--- src/rtl/dmem_port_arbiter.sv ---
// ---------------------------------------------------------------------------
// dmem_port_arbiter
//
// Purpose:
//   Shares one level-sensitive data memory between two requesters. A winning
//   request is latched in IDLE and then played out to the memory in a fixed
//   order. The address and data settle in SETUP. The strobe pulses in STROBE.
//   The strobe is released in HOLD while the address is still held. The
//   requester is told it is finished in RESP. Every output is a flop, so the
//   memory strobes cannot glitch.
//
// Build option:
//   DMEM_ARB_RR_EN  defined   -> round-robin between the two ports
//                   undefined -> fixed priority, port 0 wins every tie
//
// Ports:
//   clk                 system clock, rising edge
//   reset               asynchronous reset, active low (0 = in reset)
//   pN_req/we/addr/wdata  request from port N, held until pN_gnt
//   pN_gnt              one-cycle pulse when the request is accepted
//   pN_done             one-cycle pulse when the access is complete
//   pN_rdata            read data, valid from pN_done until the next read
//   mem_wr/mem_rd       memory write and read strobes (memWr/memRd)
//   mem_addr/mem_wdata  memory address and write data (Address_/Data_input)
//   mem_rdata           memory read data (Data_output)
//   busy                high whenever the sequencer is not in IDLE
// ---------------------------------------------------------------------------
module dmem_port_arbiter #(
    parameter int ADDR_W = 10,
    parameter int DATA_W = 32
) (
    input  logic              clk,
    input  logic              reset,
    input  logic              p0_req,
    input  logic              p0_we,
    input  logic [ADDR_W-1:0] p0_addr,
    input  logic [DATA_W-1:0] p0_wdata,
    output logic              p0_gnt,
    output logic              p0_done,
    output logic [DATA_W-1:0] p0_rdata,
    input  logic              p1_req,
    input  logic              p1_we,
    input  logic [ADDR_W-1:0] p1_addr,
    input  logic [DATA_W-1:0] p1_wdata,
    output logic              p1_gnt,
    output logic              p1_done,
    output logic [DATA_W-1:0] p1_rdata,
    output logic              mem_wr,
    output logic              mem_rd,
    output logic [ADDR_W-1:0] mem_addr,
    output logic [DATA_W-1:0] mem_wdata,
    input  logic [DATA_W-1:0] mem_rdata,
    output logic              busy
);

    localparam logic [2:0] IDLE   = 3'd0;
    localparam logic [2:0] SETUP  = 3'd1;
    localparam logic [2:0] STROBE = 3'd2;
    localparam logic [2:0] HOLD   = 3'd3;
    localparam logic [2:0] RESP   = 3'd4;

    logic [2:0]        state_q, state_d;
    logic              win_q, win_d;
    logic              we_q, we_d;
    logic [ADDR_W-1:0] addr_q, addr_d;
    logic [DATA_W-1:0] wdata_q, wdata_d;
    logic              pick1;

    logic              p0_gnt_q, p1_gnt_q, p0_done_q, p1_done_q;
    logic              mem_wr_q, mem_rd_q, busy_q;
    logic [DATA_W-1:0] p0_rdata_q, p1_rdata_q;

    // Port 1 wins when it is the only requester. When both ports request,
    // the build option decides who wins.
`ifdef DMEM_ARB_RR_EN
    logic last_grant_q;

    always_comb begin
        pick1 = p1_req && (!p0_req || !last_grant_q);
    end

    // last_grant records the winner of the most recent grant.
    // It resets to 1 so that port 0 is favoured first.
    always_ff @(posedge clk or negedge reset) begin
        if (!reset) begin
            last_grant_q <= 1'b1;
        end else if (state_q == IDLE && state_d == SETUP) begin
            last_grant_q <= win_d;
        end
    end
`else
    always_comb begin
        pick1 = p1_req && !p0_req;
    end
`endif

    // The latch registers (win/we/addr/wdata) are loaded only when leaving
    // IDLE. Input changes during an access therefore cannot reach the memory.
    always_comb begin
        state_d = state_q;
        win_d   = win_q;
        we_d    = we_q;
        addr_d  = addr_q;
        wdata_d = wdata_q;
        case (state_q)
            IDLE: begin
                if (p0_req || p1_req) begin
                    state_d = SETUP;
                    win_d   = pick1;
                    we_d    = pick1 ? p1_we    : p0_we;
                    addr_d  = pick1 ? p1_addr  : p0_addr;
                    wdata_d = pick1 ? p1_wdata : p0_wdata;
                end
            end
            SETUP:   state_d = STROBE;
            STROBE:  state_d = HOLD;
            HOLD:    state_d = RESP;
            RESP:    state_d = IDLE;
            default: state_d = IDLE;
        endcase
    end

    // The outputs are decoded from the next state and registered. They
    // therefore change on the same edge as the state and never glitch.
    // Reset clears the strobes asynchronously.
    always_ff @(posedge clk or negedge reset) begin
        if (!reset) begin
            state_q    <= IDLE;
            win_q      <= 1'b0;
            we_q       <= 1'b0;
            addr_q     <= '0;
            wdata_q    <= '0;
            p0_gnt_q   <= 1'b0;
            p1_gnt_q   <= 1'b0;
            p0_done_q  <= 1'b0;
            p1_done_q  <= 1'b0;
            mem_wr_q   <= 1'b0;
            mem_rd_q   <= 1'b0;
            busy_q     <= 1'b0;
            p0_rdata_q <= '0;
            p1_rdata_q <= '0;
        end else begin
            state_q   <= state_d;
            win_q     <= win_d;
            we_q      <= we_d;
            addr_q    <= addr_d;
            wdata_q   <= wdata_d;
            p0_gnt_q  <= (state_q == IDLE) && (state_d == SETUP) && !win_d;
            p1_gnt_q  <= (state_q == IDLE) && (state_d == SETUP) && win_d;
            mem_wr_q  <= (state_d == STROBE) && we_q;
            mem_rd_q  <= (state_d == STROBE) && !we_q;
            p0_done_q <= (state_d == RESP) && !win_q;
            p1_done_q <= (state_d == RESP) && win_q;
            busy_q    <= (state_d != IDLE);
            // The memory output is still driven during HOLD because the
            // address is held. It is sampled at the end of HOLD.
            if (state_q == HOLD && !we_q) begin
                if (win_q) begin
                    p1_rdata_q <= mem_rdata;
                end else begin
                    p0_rdata_q <= mem_rdata;
                end
            end
        end
    end

    assign p0_gnt    = p0_gnt_q;
    assign p1_gnt    = p1_gnt_q;
    assign p0_done   = p0_done_q;
    assign p1_done   = p1_done_q;
    assign p0_rdata  = p0_rdata_q;
    assign p1_rdata  = p1_rdata_q;
    assign mem_wr    = mem_wr_q;
    assign mem_rd    = mem_rd_q;
    assign mem_addr  = addr_q;
    assign mem_wdata = wdata_q;
    assign busy      = busy_q;

endmodule

--- config.mk ---
export PLATFORM = ihp-sg13g2
export DESIGN_NAME = dmem_port_arbiter
export DESIGN_NICKNAME = d
export VERILOG_FILES = /design/src/rtl/dmem_port_arbiter.sv
export SDC_FILE = /design/constraint.sdc
export NUM_CORES = 1
export LEC_CHECK = 0
export ABC_AREA = 1
export BUFFER_PORTS_ARGS = -buffer_cell sg13g2_buf_2
export CAP_MARGIN = 20
export CORE_UTILIZATION = 54
export DETAILED_ROUTE_END_ITERATION = 10
export GPL_TIMING_DRIVEN = 0
export PLACE_DENSITY = 0.91
export SYNTH_ARGS = -nofsm -noshare
export SYNTH_HDL_FRONTEND = slang
export SYNTH_SLANG_ARGS = --single-unit
export TNS_END_PERCENT = 20
--- constraint.sdc ---
create_clock -name clk -period 1.5 [get_ports clk]
set_input_delay 0.225 -clock clk [delete_from_list [all_inputs] [get_ports clk]]
set_output_delay 0.225 -clock clk [all_outputs]
set_load 0.01 [all_outputs]
==> summary.md, run 1 <==
| Metric | Value |
|---|---|
| Run status | finished with violations |
| Failing checks | max-fanout violations |
| Period Utilization, post-route | between 90% and 100% |
| First-pass GRT wire length | around 44 mm |
| Reg-to-reg critical path endpoint | p1_rdata[19] |
| Diode insertion count for antenna repair | 0 |
| Worst slew margin relative to its limit | 88.84% |
| Worst hold-check path type | in -> reg |
| Die footprint | roughly 30000 µm² |
| Top achievable clock speed | about 730 MHz |
| Post-synthesis instance total | 640 |
| Worst-path cell with the longest stage delay | dlygate4sd3_1 |
| Post-Syn Area per Cell | 16.16 µm² |
| X dimension of the die | approximately 170 µm |
| Type of the setup path with the least slack | in -> reg |
| Final setup vio count | 0 |
| Cell depth of the worst hold path | 3 |
| Buffers added on ports | roughly 230 |
| Summed instance area of the synthesized netlist | between 10000 and 15000 µm² |
| Max Cap Violations | 0 |
| TritonCTS clock tree | done |
| Total power | approximately 14 mW |
| Cell internal pwr | about 10 mW |
| Cell depth of the worst setup path | 12 |
| Remaining routing DRC violations | 0 |
| HPWL after DPL | 20.33 mm |
| RD Place Congestion | ~0.63 |
| Sinks on Clock Net | ~120 |
| Remaining antenna violation count | 0 |
| Worst-margin pin slew | ~280 ps |
| Source-to-sink clock delay at the later pin of the worst-skew pair | 430 ps |
| Via density per instance | between 5 and 6 |
| Vertical die dimension | approximately 170 µm |
| Final Critical Period | 1373 ps |
| Post-cts resize count | 0 |
| Core footprint | between 15000 and 20000 µm² |
| TritonCTS buffer count | 49 |
| Cell at the root of the clock tree | buf_4 |
| DR pass1 iterations | 5 |
| Data arrival time of the critical path | ~1700 ps |
| Placement Rows | 36 |
| Maximum number of pins on one net before global-route repair | 17 |
| Crit path launch type | input pin |
| Total number of yosys warnings | 1 |
| Wl on Metal2 | roughly 14 mm |
| Tap Cells | 0 |
| Setup repair after global routing missed its margin | false |
| Initial antenna violation count | 0 |
| Power density of the placed cells | around 970 nW/µm² |
| WL Metal3 | roughly 13 mm |
| Vias in the first global route | between 5000 and 6000 |
| Setup slack of the worst register-to-register path | between 100 and 150 ps |
| Clock transition time at the flip-flop clock pins of the worst setup and hold paths | approximately 40 ps |
| Total setup buffers inserted after CTS | 0 |
| Maximum vdd drop | about 17000 µV |
| Worst Hold Launch | mem_rdata[11] |
| Combinational fraction of design power | a little under a third |
| Layout cell share with drive strength beyond 1 | between 30% and 40% |
| Area growth from synthesis to layout | 38.23% |
| Pins over their fanout limit | 1 |
| Metal4 Routed Length | 2.247 mm |
| Total negative slack | 0 ps |
| Yosys cell types | 15 |
| Seq pwr share | between 40% and 50% |
| CP Capture Type | flop |
| Starting Density | between 50% and 60% |
| Critical register-to-register path startpoint | we_q |
| Critical path fanouts, max | 8 |
| Net switching power | between 3 and 4 mW |
| Data required time at the worst endpoint | 1800 ps |
| Sequential cell area | approximately 5800 µm² |
| Number of top-level design ports | approximately 240 |
| Worst Hold Path EP | p1_rdata[11] |
| Number of hold violations in the final report | 0 |
| Final worst clock skew | about 15 ps |
| Nets | around 1100 |
| Synthesized net count | around 760 |
| Count of routing violations after the opening detailed-route iteration | 362 |
| Leakage power | 415.9 nW |
| Total congestion overflow after global routing | 0 |
| Fill cell count | 739 |
| Detailed-route via count | approximately 5800 |
| Number of cells on the worst reg-to-reg path | 7 |
| WP buf/inv | 8 |
| Part of the power in the clock network | about a fifth |
| Total area of multi-input combinational cells | ~3300 µm² |
| Crit path cell chain | dlygate4sd3_1, buf_2, inv_1, nand2_1, buf_2, buf_8, buf_1, buf_4, buf_1, o21ai_1, nand2_1, nand2_1 |
| Deepest level of the CTS H-tree | 5 |
| Max-slew violations | 0 |
| Part of the Yosys area used for sequential elements | between 50 and 60% |
| Routed WL per cell | 28.85 µm |
| Critical path's largest stage delay | about 350 ps |
| Dominant cell type by count on the critical path | nand2_1 |
| Total routed wirelength | between 20 and 30 mm |
| Yosys reg bits | roughly 120 |
| Clock buffer depth | 3 |
| Category of cells accounting for the largest share of critical-path delay | buffers and inverters |
| Total global routing track utilization | between 10 and 15% |
| Switching power share of the total | between 20 and 30% |
## tightest hold or removal path: stages
cell,delay (ps)
buf_2,70
nand3_1,50
nand2_1,50
## layer usage
| metal | GRT usage, % | part of all wire [%] |
|---|---|---|
| Metal5 | 0 | 0.14 |
| Metal4 | 1.523 | 7.6 |
| Metal3 | 19.63 | 43 |
| Metal2 | 32.00 | 49 |
## Yosys cell counts, drive strengths merged
cell type	count	share of area, %
buf	43	9.0
dfrbpq	118	56
inv	52	2.9
nand2	301	21
nand2b	1	0.088
nand3	67	5.9
nand4	2	0.21
nor2	8	0.56
nor2b	2	0.25
nor3	1	0.16
o21ai	45	3.9
## area by class of cell
class                           count  share of cell area, %
Sequential cell                   118                  40.44
Multi-Input combinational cell    427                  23.30
Timing Repair Buffer              322                  21.28
Buffer                             43                  6.536
Clock buffer                       49                  5.991
Inverter                           52                  2.069
Clock inverter                     10                 0.3808
## power by group through the flow
stage | clock network [mW] | logic (mW) | registers, mW
finish | 2.63 | 4.34 | 6.89
global placement | 0 | 3.86 | 6.83
global route | 2.79 | 4.72 | 6.98
detailed placement | 0 | 4.15 | 6.85
floorplan | 0 | 1.91 | 7.08
CTS | 2.59 | 4.27 | 6.86
## through the flow
stage	cells	area [µm²]	worst slack (ps)	hold slack, ps	utilization, %
6_report	1021	14300	127.4	6.348	76.26
4_1_cts	1020	14280	119.9	1.969	76.17
3_5_place_dp	931	12880	90.56	275.9	68.70
2_1_floorplan	640	10340	601.3	245.9	-
3_3_place_gp	874	12460	-392.6	274.4	66.49
5_1_grt	1021	14300	4.918	4.331	76.26
## sequential cells by signal, indices dropped and copies added (netlist names)
| register | cells |
|---|---|
| mem_wdata | 32 |
| p0_rdata | 32 |
| p1_rdata | 32 |
| mem_addr | 10 |
| state_q | 3 |
| busy | 1 |
| mem_rd | 1 |
| mem_wr | 1 |
| p0_done | 1 |
| p0_gnt | 1 |
| p1_done | 1 |
| p1_gnt | 1 |
| we_q | 1 |
| win_q | 1 |
## cells in the final DEF, fill, tap and decap left out
cell type	synthesis	routed
nand2_1	301	301
buf_2	10	244
dfrbpq_1	118	118
nand3_1	67	67
inv_1	51	61
buf_1	0	57
buf_4	12	45
o21ai_1	45	45
dlygate4sd3_1	0	31
buf_8	13	29
buf_16	8	8
nor2_1	8	8
nor2b_2	2	2
nand4_1	2	2
nor3_2	1	1
nand2b_1	1	1
inv_8	1	1
## worst max-delay path by stage
| stage | from | end | slack (ps) |
|---|---|---|---|
| final | p0_req | mem_wdata[2] | 130 |
| after floorplan | state_q[0] | p1_rdata[2] | 600 |
| after global routing | we_q | p1_rdata[25] | 5 |
| after CTS | we_q | p1_rdata[25] | 120 |
| after global placement | reset | p0_rdata[25] | -390 |
| after detailed placement | p0_req | mem_wdata[0] | 90 |
## cell families (layout without fill, tap and decap cells)
| group | Yosys count | after routing | synth area share (%) |
|---|---|---|---|
| simple gates | 382 | 382 | 28.26 |
| flops | 118 | 118 | 55.89 |
| compound gates | 45 | 45 | 3.947 |
| buf+inv | 95 | 476 | 11.89 |
## what timing repair did
action	CTS	global route
hold endpoints to repair	43	1
hold buffers	30	1
setup endpoints to repair	0	0
Power figures use the tool's default switching activity.
==> run 2, diff against run 1 <==
CORE_UTILIZATION = 40   (was 54)
PLACE_DENSITY = 0.71   (was 0.91)
SLEW_MARGIN = 20   (was default)
==> summary.md, run 2 (synthesis results as in run 1) <==
| Metric | Value |
|---|---|
| Via density per instance | about 5.4 |
| Total area of multi-input combinational cells | between 3000 and 4000 µm² |
| Run status | finished with violations |
| Starting Density | slightly above 40% |
| Net switching power | 3.924 mW |
| Dominant cell type by count on the critical path | buf_1 |
| Seq pwr share | around 44% |
| Final setup vio count | 0 |
| Total global routing track utilization | 9.125% |
| Leakage power | approximately 800 nW |
| Failing checks | max-fanout violations |
| X dimension of the die | 195.8 µm |
| Source-to-sink clock delay at the later pin of the worst-skew pair | 380 ps |
| Initial antenna violation count | 0 |
| Clock transition time at the flip-flop clock pins of the worst setup and hold paths | approximately 30 ps |
| Sequential cell area | roughly 5800 µm² |
| Pins over their fanout limit | 1 |
| Nets | 1125 |
| Tap Cells | 0 |
| Number of hold violations in the final report | 0 |
| Placement Rows | between 40 and 50 |
| Total setup buffers inserted after CTS | 0 |
| Max-slew violations | 0 |
| Final Critical Period | 1330 ps |
| Worst hold-check path type | in -> reg |
| Setup repair after global routing missed its margin | false |
| Critical path's largest stage delay | 240 ps |
| Setup slack of the critical path after layout | 170.3 ps |
| Layout cell share with drive strength beyond 1 | between 30% and 40% |
| Vertical die dimension | approximately 200 µm |
| Final worst clock skew | 25.85 ps |
| HPWL after DPL | roughly 21 mm |
| TritonCTS clock tree | done |
| TritonCTS buffer count | 49 |
| Maximum number of pins on one net before global-route repair | 17 |
| Critical path fanouts, max | 8 |
| Core footprint | 25450 µm² |
| Category of cells accounting for the largest share of critical-path delay | buffers and inverters |
| Routed WL per cell | ~27 µm |
| Switching power share of the total | between 20 and 30% |
| Most common cell after layout, fill and taps aside | nand2_1 |
| Vias in the first global route | approximately 5600 |
| Total congestion overflow after global routing | 0 |
| Power density of the placed cells | ~1000 nW/µm² |
| Deepest level of the CTS H-tree | 5 |
| Data arrival time of the critical path | about 1600 ps |
| Type of the setup path with the least slack | reg -> reg |
| DR pass1 iterations | 4 |
| Remaining antenna violation count | 0 |
| Max Cap Violations | 0 |
| Part of the power in the clock network | between 20 and 30% |
| Combinational fraction of design power | a little over a quarter |
| Worst-margin pin slew | 285.3 ps |
| Total routed wirelength | around 27 mm |
| Worst-path cell with the longest stage delay | buf_1 |
| Sinks on Clock Net | around 120 |
| Placement Setup Slack | around 46 ps |
| Crit path launch type | flop |
| Cell at the root of the clock tree | buf_8 |
| Worst slew margin relative to its limit | 88.62% |
| Leading cell types in the layout, fill and taps excluded | nand2_1, buf_2, dfrbpq_1 |
| RD Place Congestion | between 0.6 and 0.7 |
| Data required time at the worst endpoint | about 1800 ps |
| Number of top-level design ports | roughly 240 |
| WP buf/inv | 5 |
| Die footprint | between 30000 and 40000 µm² |
| Period Utilization, post-route | a little under 90% |
| Detailed-route via count | 5425 |
| Crit path cell chain | inv_1, buf_16, buf_1, buf_8, buf_1, nand3_1, nand2_1 |
| First-pass GRT wire length | approximately 40 mm |
| Cell internal pwr | approximately 12 mW |
| Top achievable clock speed | between 700 and 800 MHz |
| Min Hold Slack | 44.00 ps |
| Diode insertion count for antenna repair | 0 |
| CP Capture Type | flop |
| Clock buffer depth | 3 |
| Fill cell count | roughly 1400 |
| Area growth from synthesis to layout | 42.84% |
| Maximum vdd drop | around 20000 µV |
| Post-layout utilization of the core | 58.04% |
| Remaining routing DRC violations | 0 |
| Count of routing violations after the opening detailed-route iteration | 187 |
| Buffers added on ports | around 230 |
[run 2: changes by cell type in the layout (fill, tap and decap cells not counted), sizes merged]
cell	before	now
buf	383	384
dlygate4sd3	31	20
[run 2: power groups by stage]
stage / clock network [mW] / registers [mW] / logic (mW)
floorplan: 0 / 7.08 / 1.91
global placement: 0 / 6.85 / 3.92
detailed placement: 0 / 6.86 / 4.15
CTS: 4.46 / 6.86 / 4.17
global route: 4.66 / 6.97 / 4.58
finish: 4.44 / 6.86 / 4.17
[run 2: worst register-to-register path, stage by stage, from the launching register on]
cell	delay (ps)
dfrbpq_1	200
inv_1	140
buf_16	120
buf_1	240
buf_8	150
buf_1	190
nand3_1	130
nand2_1	60
[run 2: final timing paths]
| check | from | to | slack [ps] | cells after the start |
|---|---|---|---|---|
| min | mem_rdata[11] | p1_rdata[11] | 40 | 3 |
| min in group asynchronous | reset | p1_rdata[8] | 370 | 3 |
| max reg2reg | we_q | p0_rdata[17] | 170 | 7 |
| max | we_q | p0_rdata[17] | 170 | 7 |
| max in group asynchronous | reset | mem_addr[1] | 480 | 5 |
| min reg2reg | we_q | mem_rd | 260 | 1 |
[run 2: cell type report]
type                       count  share of cell area [%]
sequential                   118                   39.13
inverter                      52                   2.002
multi-input combinational    427                   22.55
timing repair buffer         312                   19.44
clock buffer                  49                   10.18
clock inverter                10                  0.3685
buffer                        43                   6.325
[run 2: routing by layer]
| metal | routed length, µm | up-vias | GRT usage [%] |
|---|---|---|---|
| Metal1 | - | 2821 | - |
| Metal2 | 14140 | 2481 | 22.16 |
| Metal3 | 12160 | 123 | 14.90 |
| Metal4 | 938 | 0 | 0.2433 |
| Metal5 | 0 | - | 0 |
[run 2: repair_timing]
| action | 4_1_cts | 5_1_grt |
|---|---|---|
| resized for setup | 0 | 1 |
| endpoints found under the setup margin | 0 | 1 |
| hold buffers | 0 | 20 |
| hold endpoints to repair | 0 | 34 |
[run 2: metrics by stage]
step | cell area, µm² | instances | TNS (ps) | power, mW
floorplan | 10340 | 640 | 0 | 8.991
global placement | 12460 | 874 | -49230 | 10.77
detailed placement | 12890 | 932 | 0 | 11.00
CTS | 14440 | 991 | 0 | 15.49
global route | 14770 | 1011 | 0 | 16.21
finish | 14770 | 1011 | 0 | 15.47
